--- src/rtl/mul4_fitness_scorer.sv ---
// Scores one mul4 candidate per vector against a golden product from a sequential
// shift-add multiplier, accumulating matched-bit fitness over a run of NUM_VECTORS.
//
// state  | meaning
// S_IDLE | ready for a tuple (in_ready=1)
// S_MUL  | 2*WORD_W shift-add steps, then one cycle registering the compare results
// S_CMP  | last_valid pulse; choose between the next vector and run completion
// S_DONE | run complete; waits for clear
module mul4_fitness_scorer #(
  parameter int WORD_W      = 16,
  parameter int NUM_VECTORS = 64,
  parameter int SCORE_W     = 13,
  parameter int MATCH_W     = $clog2(4*WORD_W+1)
) (
  input  logic               i_clk,
  input  logic               i_rst_n,
  input  logic               i_clear,
  input  logic               i_in_valid,
  output logic               o_in_ready,
  input  logic [WORD_W-1:0]  i_a1,
  input  logic [WORD_W-1:0]  i_a0,
  input  logic [WORD_W-1:0]  i_b1,
  input  logic [WORD_W-1:0]  i_b0,
  input  logic [WORD_W-1:0]  i_y3,
  input  logic [WORD_W-1:0]  i_y2,
  input  logic [WORD_W-1:0]  i_y1,
  input  logic [WORD_W-1:0]  i_y0,
  output logic               o_last_valid,
  output logic [MATCH_W-1:0] o_last_match,
  output logic [SCORE_W-1:0] o_exact_cnt,
  output logic [SCORE_W-1:0] o_score,
  output logic [SCORE_W-1:0] o_vec_cnt,
  output logic               o_done
);

  localparam int OPD_W  = 2*WORD_W;
  localparam int PROD_W = 4*WORD_W;
  localparam int IDX_W  = $clog2(OPD_W+1);
  localparam logic [IDX_W-1:0] LAST_IDX = IDX_W'(OPD_W);

  typedef enum logic [1:0] {S_IDLE, S_MUL, S_CMP, S_DONE} state_t;

  state_t              r_state;
  state_t              w_next;
  logic                w_in_ready;
  logic                w_done;
  logic                w_accept;
  logic [PROD_W-1:0]   r_acc;
  logic [PROD_W-1:0]   r_a_sh;
  logic [OPD_W-1:0]    r_b_sh;
  logic [PROD_W-1:0]   r_y;
  logic [IDX_W-1:0]    r_bit_idx;
  logic                r_last_valid;
  logic [MATCH_W-1:0]  r_last_match;
  logic [SCORE_W-1:0]  r_exact_cnt;
  logic [SCORE_W-1:0]  r_score;
  logic [SCORE_W-1:0]  r_vec_cnt;
  logic [PROD_W-1:0]   w_same;
  logic [MATCH_W-1:0]  w_match;
  logic                w_exact;

  always_ff @(posedge i_clk or negedge i_rst_n) begin
    if (!i_rst_n) r_state <= S_IDLE;
    else          r_state <= w_next;
  end

  always_comb begin
    w_next     = r_state;
    w_in_ready = 1'b0;
    w_done     = 1'b0;
    case (r_state)
      S_IDLE: begin
        w_in_ready = 1'b1;
        if (i_in_valid) w_next = S_MUL;
      end
      S_MUL: begin
        if (r_bit_idx == LAST_IDX) w_next = S_CMP;
      end
      S_CMP: begin
        // vec_cnt already holds the incremented count here
        if (r_vec_cnt == SCORE_W'(NUM_VECTORS)) w_next = S_DONE;
        else                                    w_next = S_IDLE;
      end
      S_DONE: begin
        w_done = 1'b1;
      end
      default: w_next = S_IDLE;
    endcase
    if (i_clear) w_next = S_IDLE;
  end

  assign w_accept   = w_in_ready && i_in_valid && !i_clear;
  assign o_in_ready = w_in_ready && i_rst_n;
  assign o_done     = w_done;

  assign w_same  = ~(r_acc ^ r_y);
  assign w_exact = (r_acc == r_y);

  always_comb begin
    w_match = '0;
    for (int k = 0; k < PROD_W; k++) begin
      w_match = w_match + MATCH_W'(w_same[k]);
    end
  end

  always_ff @(posedge i_clk or negedge i_rst_n) begin
    if (!i_rst_n) begin
      r_acc        <= '0;
      r_a_sh       <= '0;
      r_b_sh       <= '0;
      r_y          <= '0;
      r_bit_idx    <= '0;
      r_last_valid <= 1'b0;
      r_last_match <= '0;
      r_exact_cnt  <= '0;
      r_score      <= '0;
      r_vec_cnt    <= '0;
    end else begin
      r_last_valid <= 1'b0;
      if (i_clear) begin
        r_acc        <= '0;
        r_bit_idx    <= '0;
        r_last_match <= '0;
        r_exact_cnt  <= '0;
        r_score      <= '0;
        r_vec_cnt    <= '0;
      end else if (w_accept) begin
        r_acc     <= '0;
        r_a_sh    <= {{OPD_W{1'b0}}, i_a1, i_a0};
        r_b_sh    <= {i_b1, i_b0};
        r_y       <= {i_y3, i_y2, i_y1, i_y0};
        r_bit_idx <= '0;
      end else if (r_state == S_MUL) begin
        if (r_bit_idx != LAST_IDX) begin
          if (r_b_sh[0]) r_acc <= r_acc + r_a_sh;
          r_a_sh    <= r_a_sh << 1;
          r_b_sh    <= r_b_sh >> 1;
          r_bit_idx <= r_bit_idx + IDX_W'(1);
        end else begin
          // product is final; commit this vector's result on entry to S_CMP
          r_last_valid <= 1'b1;
          r_last_match <= w_match;
          r_score      <= r_score + SCORE_W'(w_match);
          r_vec_cnt    <= r_vec_cnt + SCORE_W'(1);
          r_exact_cnt  <= r_exact_cnt + SCORE_W'(w_exact);
        end
      end
    end
  end

  assign o_last_valid = r_last_valid;
  assign o_last_match = r_last_match;
  assign o_exact_cnt  = r_exact_cnt;
  assign o_score      = r_score;
  assign o_vec_cnt    = r_vec_cnt;

endmodule
--- config.mk ---
export PLATFORM = asap7
export DESIGN_NAME = mul4_fitness_scorer
export DESIGN_NICKNAME = d
export VERILOG_FILES = /design/src/rtl/mul4_fitness_scorer.sv
export SDC_FILE = /design/constraint.sdc
export NUM_CORES = 1
export LEC_CHECK = 0
export ABC_CLOCK_PERIOD_IN_PS = 1121
export BUFFER_PORTS_ARGS = -buffer_cell BUFx2_ASAP7_75t_R
export CAP_MARGIN = 20
export CORE_MARGIN = 0.75
export CORE_UTILIZATION = 61
export CORNER = BC
export CTS_CLUSTER_SIZE = 14
export DETAILED_ROUTE_END_ITERATION = 7
export GPL_ROUTABILITY_DRIVEN = 0
export PLACE_DENSITY = 0.85
export SLEW_MARGIN = 20
export SYNTH_ARGS = -nofsm -noshare
export SYNTH_HDL_FRONTEND = slang
export SYNTH_SLANG_ARGS = --single-unit
--- constraint.sdc ---
# times in ps, capacitances in fF
create_clock -name i_clk -period 1121 [get_ports i_clk]
set_clock_uncertainty 5 [all_clocks]
set_input_delay 56.05 -clock i_clk [delete_from_list [all_inputs] [get_ports i_clk]]
set_output_delay 56.05 -clock i_clk [all_outputs]
set_load 1 [all_outputs]
==> results.txt, run 1 <==
----------------------------------------------------
[Global route]
  Global-route wire length before repair ... 9200 um
  Overall global routing resource usage ... between 10% and 20%
  Via count of the first global-routing pass ... 18.6k
  Overflow left after global routing ... 0
  Pin count of the biggest net entering global routing ... 149

[Drt]
  Post-DRT Antenna Nets ... 0
  Residual DRC count ... 0
  Total wire length ... between 5000 and 6000 um
  Total number of vias ... 20.0k
  Vias per cell ... 7.49
  Post-detailed-route wirelength per cell ... approximately 2.2 um
  First-pass DRT Iterations ... 4
  DR iter-0 viols ... 487

[STA]
  Minimum clock period after layout ... 900 ps
  Total negative setup slack ... 0 ps
  Final setup violation count ... 0
  Number of max-slew violations in the final report ... 0
  Slew @ Worst Pin ... ~210 ps
  Slew HR ... around a third
  Setup repair after global routing missed its margin ... no
  Final number of hold-violating endpoints ... 0
  Fmax ... between 1000 and 1500 MHz
  Post-route fraction of the period consumed by the critical path ... between 80% and 90%

[Clocking]
  Insertion delay of the later-clocked pin in the worst-skew pair ... 75 ps
  Clock Path Buffers ... 3
  Number of levels the H-tree was split into ... 1
  # clock sinks ... between 200 and 300
  Hold-fix buffers, CTS ... approximately 150
  Post-CTS Repair Setup Buffers ... 0
  Root buf cell ... BUFx8_ASAP7_75t_R
  Clock buffer count from CTS ... 23
  Clock transition at the registers of the reported paths ... between 10 and 15 ps
  Clock tree from TritonCTS ... built
  PostCTS Resize Cnt ... 0

[Floorplan]
  Overall die area ... roughly 540 um^2
  Area of the core ... approximately 470 um^2
  Count of pins on the block boundary ... ~180
  Die Span Y ... between 20 and 25 um
  Number of rows in the core area ... 80
  Initial core utilization ... between 60% and 70%
  Die boundary width ... between 20 and 25 um

[Logic synthesis]
  Simple-Gate Fraction of Synth Area ... 19.2%
  Post-synth cell types ... between 40 and 50
  Area share of the largest cell type after synthesis ... approximately 36%
  Ys flop type ... DFFASRHQNx1_ASAP7_75t_R
  Dominant combinational cell family by area after synthesis ... simple AND/OR/NAND/NOR gates
  Total of flip-flops plus latches after synthesis ... 279
  Summed instance area of the synthesized netlist ... 290 um^2
  Leading cell types by total area after synthesis ... DFFASRHQNx1_ASAP7_75t_R, XNOR2x2_ASAP7_75t_R, AO21x1_ASAP7_75t_R
  Most area-hungry cell type in the Yosys netlist ... DFFASRHQNx1_ASAP7_75t_R
  Seq/Total Area, Yosys ... around 36%
  Async set-or-reset flop fraction in the synthesized netlist ... 100%
  Xor/xnor share of the synthesized area ... 12.3%
  Cells after synthesis ... ~2.0k
  Fraction of the mapped netlist area in compound gates ... 17.0%
  Adder and majority cell fraction of the synthesized area ... approximately 8.1%
  Count of yosys warnings during synthesis ... 1
  Avg Inst Size Synth ... about 0.14 um^2

[Placement]
  Total placed cells including tap cells ... between 2k and 2.5k
  Port buffer count ... 180
  Hpwl dp ... roughly 4300 um
  Total cell area at the placement stage ... 309 um^2

[Layout]
  ANT cells ... 0
  Commonest cells after routing, fill and taps aside ... BUFx2_ASAP7_75t_R, DFFASRHQNx1_ASAP7_75t_R, TIEHIx1_ASAP7_75t_R, INVx1_ASAP7_75t_R, AO21x1_ASAP7_75t_R
  Share of layout cells above drive strength 1 ... 37.9%
  Fillers ... 2153
  Leading cell type in the layout, fill and taps excluded ... BUFx2_ASAP7_75t_R
  Area of all sequential standard cells ... 106 um^2
  Fin area ... roughly 330 um^2
  Multi-input gate area in the final layout ... about 160 um^2
  Number of nets at the end of the flow ... about 2.7k
  Area growth from synthesis to layout ... 12.6%
  Post-Layout Cell Count ... between 2k and 3k

[Setup path]
  WP data arrival ... roughly 950 ps
  Req. time, crit path ... about 1200 ps
  Worst setup path endpoint ... o_score[12]
  Reg-to-reg critical path startpoint ... r_acc[5]
  Start point of the critical path ... r_acc[5]
  CP peak stage delay ... just under 70 ps
  Slowest cell on crit path ... DFFASRHQNx1_ASAP7_75t_R
  Total stage count of the critical path ... 32
  R2R cell count ... 32
  FF-to-FF setup slack ... approximately 220 ps
  Critical path's most frequent cell ... FAx1_ASAP7_75t_R
  Crit path max-delay family ... adder cells
  Largest fanout on the critical path ... 8
  Kind of launch point of the worst setup path ... flip-flop
  Worst r2r dst ... o_score[12]
  Critical path buffers and inverters ... 10
  Classification of the worst setup path ... reg -> reg
  Worst setup EP type ... flip-flop

[Flow run]
  Number of violations of the max-capacitance limit ... 0

[Min path]
  Hold/Removal Path Class ... in -> reg

[Outcome]
  Run status ... finished clean

----------------------------------------------------
-- cells by family (layout without fill, tap and decap cells) --
| logic type | Yosys count | after routing |
|---|---|---|
| buf+inv | 322 | 531 |
| xor+xnor | 221 | 221 |
| other cells | 1 | 279 |
| compound gates | 429 | 429 |
| simple gates | 622 | 622 |
| fa+ha+maj | 149 | 149 |
| flops | 279 | 279 |
-- metrics by stage --
| stage | hold slack (ps) | util (%) | worst slack (ps) |
|---|---|---|---|
| global route | 0.529 | 69.4 | 187 |
| finish | 1.05 | 69.4 | 221 |
| floorplan | 34.1 | - | 290 |
| CTS | 0.0428 | 69.3 | 227 |
| global placement | 41.2 | 65.5 | 251 |
| detailed placement | 41.6 | 65.5 | 227 |
-- layer usage --
metal,up-vias,track usage (%),wire length [um]
M7,-,0,0
M5,0,2.14,146
M1,7228,-,-
M4,174,2.04,642
M6,0,0,0
M3,1438,28.7,3130
M2,11168,29.9,1940
-- sequential cells by signal, indices dropped and copies added, names as in the netlist --
name and count:
r_y 64, o_vec_cnt 13, o_last_match 7, r_bit_idx 6, o_exact_cnt 13, r_a_sh 64, o_last_valid 1, r_b_sh 32
o_score 13, r_acc 64, r_state 2
-- worst min-delay path by stage --
stage               startpoint        endpoint  cells after the start
floorplan              i_rst_n  o_exact_cnt[0]                      0
global placement    r_a_sh[32]      r_a_sh[33]                      1
detailed placement  r_a_sh[32]      r_a_sh[33]                      1
CTS                   i_a0[10]      r_a_sh[10]                      3
global route          i_b1[13]      r_b_sh[29]                      3
finish                 i_y3[2]         r_y[50]                      3
-- Yosys cell counts, types with 3 or more instances --
cell and instances:
OR3x1_ASAP7_75t_R 101, AOI21x1_ASAP7_75t_R 10, OAI22x1_ASAP7_75t_R 9, BUFx4f_ASAP7_75t_R 4
XNOR2x2_ASAP7_75t_R 113, AND2x2_ASAP7_75t_R 127, MAJx2_ASAP7_75t_R 93, OAI21x1_ASAP7_75t_R 99
XNOR2x1_ASAP7_75t_R 24, NAND2x1_ASAP7_75t_R 84, OA22x2_ASAP7_75t_R 4, OA21x2_ASAP7_75t_R 47
AND3x1_ASAP7_75t_R 96, OR3x2_ASAP7_75t_R 4, BUFx6f_ASAP7_75t_R 19, NAND3x1_ASAP7_75t_R 5
AO21x1_ASAP7_75t_R 160, XOR2x2_ASAP7_75t_R 84, OR4x1_ASAP7_75t_R 3, INVx1_ASAP7_75t_R 168
OA211x2_ASAP7_75t_R 26, DFFASRHQNx1_ASAP7_75t_R 279, AND4x1_ASAP7_75t_R 19, BUFx2_ASAP7_75t_R 128
AO32x1_ASAP7_75t_R 3, OR2x2_ASAP7_75t_R 81, AND5x1_ASAP7_75t_R 10, FAx1_ASAP7_75t_R 56
AOI211x1_ASAP7_75t_R 62, NOR2x1_ASAP7_75t_R 84
-- cell type report --
type | count | share of cell area [%]
timing repair buffer | 338 | 7.78
inverter | 168 | 2.25
sequential | 279 | 32.3
clock inverter | 1 | 0.0446
multi-input combinational | 1421 | 50.3
clock buffer | 24 | 2.14
tap | 160 | 1.43
tie | 279 | 3.73
-- worst reg2reg max path: cells and delay by family (launching register included) --
| kind | cells | stage delay, ps |
|---|---|---|
| adders and majority gates | 15 | 490 |
| buffers and inverters | 10 | 144 |
| DFF | 1 | 68 |
| xor gates and xnor gates | 2 | 57 |
| and+or+nand+nor | 5 | 123 |
Power of run 1 is not shown: default switching activity piles up to over one toggle a cycle in this logic, so the estimate is an artifact.
==> inputs of run 2 (changes only) <==
Settings changed: ABC_CLOCK_PERIOD_IN_PS 1121 to 830.
Clock period 1121 ps to 830 ps, I/O delays scaled along.
==> run 2 against run 1 <==
  * Routed wire length up 7.7%
  * Register-to-register slack worse by 210 ps
  * Fmax up 10%
  * Global-route usage up 1.1 points
  * Sequential share of layout area down 1.8 points
  * Die area unchanged
  * Worst hold slack better by 1.0 ps
  * Utilization up 4.0 points
  * Critical path depth down 1
  * First-iteration DRC count up 9.4%
  * Count of clock-buffer cells in the layout unchanged
  * Critical path type unchanged
  * Largest cell class unchanged
==> results.txt, run 2 (same netlist as run 1, synthesis figures left out) <==
----------------------------------------------------
[STA]
  Slew @ Worst Pin ... 296 ps (+82.5 ps)
  Fmax ... 1220 MHz (+10%)
  Minimum clock period after layout ... 818 ps (-81.5 ps)
  Slew HR ... 7.56% (-26 points)
  Final number of hold-violating endpoints ... 0 (unchanged)
  Minimum setup slack in the final design ... 11.7 ps (-210 ps)
  Post-route fraction of the period consumed by the critical path ... 98.6% (+18 points)
  Number of max-slew violations in the final report ... 0 (unchanged)
  Final setup violation count ... 0 (unchanged)
  Tightest hold margin ... 2.06 ps (+1.01 ps)
  Setup repair after global routing missed its margin ... yes

[Layout]
  Area growth from synthesis to layout ... 19.2%
  Share of layout cells above drive strength 1 ... 43.7% (+5.7 points)
  Commonest cells after routing, fill and taps aside ... BUFx2_ASAP7_75t_R, DFFASRHQNx1_ASAP7_75t_R, TIEHIx1_ASAP7_75t_R, INVx1_ASAP7_75t_R, AO21x1_ASAP7_75t_R
  Largest regs ... r_a_sh: 64 flops, r_acc: 64 flops, r_y: 64 flops
  ANT cells ... 0 (unchanged)
  Area of all sequential standard cells ... 106 um^2 (unchanged)
  Number of nets at the end of the flow ... 2945 (+9.2%)
  Leading cell type in the layout, fill and taps excluded ... BUFx2_ASAP7_75t_R
  Multi-input gate area in the final layout ... 165 um^2 (unchanged)
  Fillers ... 2130 (-1.1%)

[Floorplan]
  Number of rows in the core area ... 80 (unchanged)
  Die boundary width ... 23.3 um (unchanged)
  Count of pins on the block boundary ... 181 (unchanged)
  Initial core utilization ... 61.6% (unchanged)
  Area of the core ... 471 um^2 (unchanged)
  Overall die area ... 544 um^2 (unchanged)
  Die Span Y ... 23.3 um (unchanged)

[Clocking]
  Insertion delay of the later-clocked pin in the worst-skew pair ... 73 ps (about the same)
  # clock sinks ... 279 (unchanged)
  Root buf cell ... BUFx8_ASAP7_75t_R
  Clock tree from TritonCTS ... built
  Number of levels the H-tree was split into ... 1 (unchanged)
  Clock Path Buffers ... 3 (unchanged)
  Clock transition at the registers of the reported paths ... 12 ps (-2 ps)
  Clock buffer count from CTS ... 23 (unchanged)

[Setup path]
  WP data arrival ... 868 ps (-84 ps)
  Classification of the worst setup path ... reg -> reg
  Crit path max-delay family ... adder cells
  Worst setup EP type ... flip-flop
  Req. time, crit path ... 880 ps (-293 ps)
  Critical path buffers and inverters ... 10 (unchanged)
  Kind of launch point of the worst setup path ... flip-flop
  Slowest cell on crit path ... FAx1_ASAP7_75t_R
  CP peak stage delay ... 47 ps (-20 ps)
  Critical path's most frequent cell ... FAx1_ASAP7_75t_R
  Largest fanout on the critical path ... 3 (-5)

[Drt]
  First-pass DRT Iterations ... 6 (+2)
  Total wire length ... 6310 um (+7.7%)
  Residual DRC count ... 0 (unchanged)
  Vias per cell ... 7.32 (-2.3%)
  DR iter-0 viols ... 533 (+9.4%)
  Post-DRT Antenna Nets ... 0 (unchanged)
  Post-detailed-route wirelength per cell ... 2.16 um (-1.4%)
  Total number of vias ... 21.3k (+6.7%)

[Global route]
  Pin count of the biggest net entering global routing ... 146 (-2.0%)
  Global-route M2 utilization ... 31.3% (+1.4 points)
  Busiest grt layer ... M3
  GR Layer Usage M3 ... 32.2% (+3.5 points)
  Overflow left after global routing ... 0 (unchanged)
  Via count of the first global-routing pass ... 20.2k (+8.7%)
  Global-route wire length before repair ... 9970 um (+8.3%)
  Overall global routing resource usage ... 14.0% (+1.1 points)
  M4 layer usage reported by global route ... 2.14% (+0.10 points)

[Outcome]
  Run status ... finished clean

[Flow run]
  Number of violations of the max-capacitance limit ... 0 (unchanged)

[Placement]
  Hpwl dp ... 4340 um (+2.0%)
  Port buffer count ... 180 (unchanged)
  Post-placement worst setup slack ... -18.4 ps (-245 ps)

[Min path]
  Hold/Removal Path Class ... in -> reg

----------------------------------------------------
[run 2: cell count changes in the layout (fill, tap and decap cells not counted), sizes merged]
cell | before | now
BUF | 362 | 609
[run 2: repair_timing]
item	4_1_cts	5_1_grt
cloned	0	0
endpoints found under the setup margin	2	4
pin swaps	19	10
setup buffers	7	12
hold endpoints to repair	165	5
hold buffers	329	4
gates resized for setup	0	5
[run 2: path summary, 6_finish.rpt]
kind / from / end / slack (ps) / depth (start not counted)
max: r_y[3] / o_score[12] / 12 / 31
min: i_y2[0] / r_y[32] / 2 / 4
max reg2reg: r_y[3] / o_score[12] / 12 / 31
min reg2reg: r_a_sh[32] / r_a_sh[33] / 39 / 1
max in group asynchronous: i_rst_n / r_acc[22] / 713 / 4
min in group asynchronous: i_rst_n / r_y[35] / 7 / 4
[run 2: metrics by stage]
| step | setup TNS, ps | area [um^2] | util, % | cells |
|---|---|---|---|---|
| 6_report | 0 | 346 | 73.5 | 2917 |
| 5_1_grt | -27.2 | 346 | 73.5 | 2917 |
| 4_1_cts | 0 | 344 | 73.1 | 2899 |
| 3_5_place_dp | -23.7 | 312 | 66.3 | 2538 |
| 3_3_place_gp | 0 | 312 | 66.3 | 2536 |
| 2_1_floorplan | 0 | 303 | - | 2301 |
[run 2: final cells by class]
type / count / share of cell area [%]
multi-input cells: 1421 / 47.5
flip-flops and latches: 279 / 30.5
repair buffers: 585 / 12.8
tie cells: 279 / 3.52
inverters: 168 / 2.14
clock buffers: 24 / 2.03
well taps: 160 / 1.35
clock inverters: 1 / 0.0421
[run 2: worst reg2reg max path: cells and delay by family (launching register included)]
family        cells  stage delay [ps]
simple gates      4               87
flops             1               47
xor+xnor          2               53
buf+inv          10              149
fa+ha+maj        15              463
[run 2: routing by layer]
metal / wire, um / vias to the layer above
M7: 0 / -
M6: 0 / 0
M5: 130 / 0
M4: 652 / 200
M3: 3500 / 1539
M2: 2030 / 11891
M1: - / 7717
Power of run 2 is left out for the same reason.
==> inputs of run 3 (changes only) <==
==> constraint.sdc (replaced) <==
# times in ps, capacitances in fF
create_clock -name i_clk -period 830 [get_ports i_clk]
set_clock_uncertainty 5 [all_clocks]
set_input_delay 166 -clock i_clk [delete_from_list [all_inputs] [get_ports i_clk]]
set_output_delay 166 -clock i_clk [all_outputs]
set_load 1 [all_outputs]
==> run 3 against run 2 <==
  * Sequential cell count is the same
  * Design area decreased by 6.9%
  * Final cell count fell by 11%
  * Sequential share of layout area rose by 2.3 points
  * Critical path type unchanged
  * Non-clock buffer count fell by 330
  * Setup slack lost 3.0 ps
  * Utilization is 5.1 points lower
==> results.txt, run 3 (same netlist as run 1, synthesis figures left out) <==
----------------------------------------------------
[Clocking]
  Insertion delay of the later-clocked pin in the worst-skew pair ... 75 ps (about the same)
  Root buf cell ... BUFx8_ASAP7_75t_R
  # clock sinks ... 279 (unchanged)
  Hold-fix buffers, CTS ... 0 (-100%)
  Clock transition at the registers of the reported paths ... 12 ps (about the same)
  Clock tree from TritonCTS ... built
  Clock buffer count from CTS ... 23 (unchanged)
  Clock Path Buffers ... 3 (unchanged)
  Number of levels the H-tree was split into ... 1 (unchanged)

[Placement]
  Port buffer count ... 180 (unchanged)
  Total cell area at the placement stage ... 312 um^2 (about the same)
  Total placed cells including tap cells ... 2537 (-0.039%)
  Hpwl dp ... 4350 um (+0.29%)

[Setup path]
  Crit path max-delay family ... adder cells
  Classification of the worst setup path ... reg -> reg
  Kind of launch point of the worst setup path ... flip-flop
  Critical path buffers and inverters ... 10 (unchanged)
  FF-to-FF setup slack ... 9 ps (-3 ps)
  Largest fanout on the critical path ... 3 (unchanged)
  Worst setup EP type ... flip-flop
  CP peak stage delay ... 48 ps (about the same)
  Critical path's most frequent cell ... FAx1_ASAP7_75t_R
  Req. time, crit path ... 881 ps (about the same)
  WP data arrival ... 872 ps (+4 ps)
  Slowest cell on crit path ... FAx1_ASAP7_75t_R

[Layout]
  Area of all sequential standard cells ... 106 um^2 (unchanged)
  Area growth from synthesis to layout ... 10.9%
  Fillers ... 2246 (+5.4%)
  Fin area ... 322 um^2 (-6.9%)
  Share of layout cells above drive strength 1 ... 35.9% (-7.8 points)
  Largest regs ... r_a_sh: 64 flops, r_acc: 64 flops, r_y: 64 flops
  Utilization of the core after routing ... 68.4% (-5.1 points)
  Multi-input gate area in the final layout ... 165 um^2 (unchanged)
  ANT cells ... 0 (unchanged)
  Number of nets at the end of the flow ... 2615 (-11%)
  Post-Layout Cell Count ... 2587 (-11%)
  Commonest cells after routing, fill and taps aside ... DFFASRHQNx1_ASAP7_75t_R, TIEHIx1_ASAP7_75t_R, BUFx2_ASAP7_75t_R, INVx1_ASAP7_75t_R, AO21x1_ASAP7_75t_R

[Drt]
  Residual DRC count ... 0 (unchanged)
  Total wire length ... 5820 um (-7.9%)
  Vias per cell ... 7.54 (+3.0%)
  Post-detailed-route wirelength per cell ... 2.25 um (+3.9%)
  DR iter-0 viols ... 408 (-23%)
  Post-DRT Antenna Nets ... 0 (unchanged)
  First-pass DRT Iterations ... 4 (-2)
  Total number of vias ... 19.5k (-8.6%)

[STA]
  Final setup violation count ... 0 (unchanged)
  Tightest hold margin ... 37.8 ps (+35.8 ps)
  Slew HR ... 17.5% (+9.9 points)
  Final number of hold-violating endpoints ... 0 (unchanged)
  Post-route fraction of the period consumed by the critical path ... 99.0% (+0.36 points)
  Setup repair after global routing missed its margin ... yes
  Minimum clock period after layout ... 821 ps (+3.01 ps)
  Fmax ... 1220 MHz (-0.37%)
  Number of max-slew violations in the final report ... 0 (unchanged)
  Slew @ Worst Pin ... 264 ps (-31.7 ps)

[Global route]
  Global-route wire length before repair ... 9160 um (-8.1%)
  Overall global routing resource usage ... 12.8% (-1.1 points)
  Pin count of the biggest net entering global routing ... 125 (-14%)
  Overflow left after global routing ... 0 (unchanged)
  Via count of the first global-routing pass ... 18.3k (-9.5%)

[Floorplan]
  Overall die area ... 544 um^2 (unchanged)
  Initial core utilization ... 61.6% (unchanged)
  Die boundary width ... 23.3 um (unchanged)
  Die Span Y ... 23.3 um (unchanged)
  Area of the core ... 471 um^2 (unchanged)
  Count of pins on the block boundary ... 181 (unchanged)
  Number of rows in the core area ... 80 (unchanged)

[Outcome]
  Run status ... finished clean

[Min path]
  Hold/Removal Path Class ... reg -> reg

[Flow run]
  Number of violations of the max-capacitance limit ... 0 (unchanged)

----------------------------------------------------
-- run 3: cell count changes in the layout (fill, tap and decap cells not counted) --
cell	delta
BUFx16f_ASAP7_75t_R	-1
BUFx2_ASAP7_75t_R	-333
BUFx3_ASAP7_75t_R	+4
CKINVDCx16_ASAP7_75t_R	+1
INVx1_ASAP7_75t_R	+3
INVx2_ASAP7_75t_R	-3
INVx8_ASAP7_75t_R	-1
-- run 3: per-stage QoR --
step / worst slack [ps] / setup TNS [ps]
2_1_floorplan: 3.76 / 0
3_3_place_gp: 1.24 / 0
3_5_place_dp: -14.8 / -17.7
4_1_cts: 1.89 / 0
5_1_grt: -18.9 / -28.8
6_report: 8.70 / 0
-- run 3: what timing repair did --
item                                    in CTS  in global routing
pin swaps                                   14                 22
setup buffers                                9                 15
endpoints found under the hold margin        0                  0
resized for setup                            0                  2
endpoints found under the setup margin       2                  4
-- run 3: final cells by class --
class	instances	share of cell area (%)
clock inverter	1	0.136
tap	160	1.45
multi-input combinational	1421	51.1
timing repair buffer	255	6.27
inverter	168	2.29
clock buffer	24	2.18
tie	279	3.79
sequential	279	32.8
-- run 3: metal layers --
metal	track usage [%]	vias up	share of wire, %	wire length (um)
M2	29.9	11003	33	1950
M1	-	7057	-	-
M6	0	0	0	0
M4	2.13	183	10	600
M7	0	-	0	0
M5	2.43	0	3.0	176
M3	28.0	1266	53	3090
-- run 3: worst paths after layout --
path	cells after the start	end	start
setup / recovery	31	o_score[12]	r_y[1]
hold / removal	1	r_a_sh[33]	r_a_sh[32]
setup reg to reg	31	o_score[12]	r_y[1]
hold reg to reg	1	r_a_sh[33]	r_a_sh[32]
max in group asynchronous	4	r_b_sh[1]	i_rst_n
min in group asynchronous	1	r_y[56]	i_rst_n
-- run 3: worst reg2reg max path: cells and delay by family (launching register included) --
family,cells,stage delay (ps)
XOR/XNOR,2,53
adder cells (fa/ha/maj),15,463
buffers and inverters,10,152
flip-flops,1,46
AND/OR/NAND/NOR,4,87
Power of run 3 is left out for the same reason.
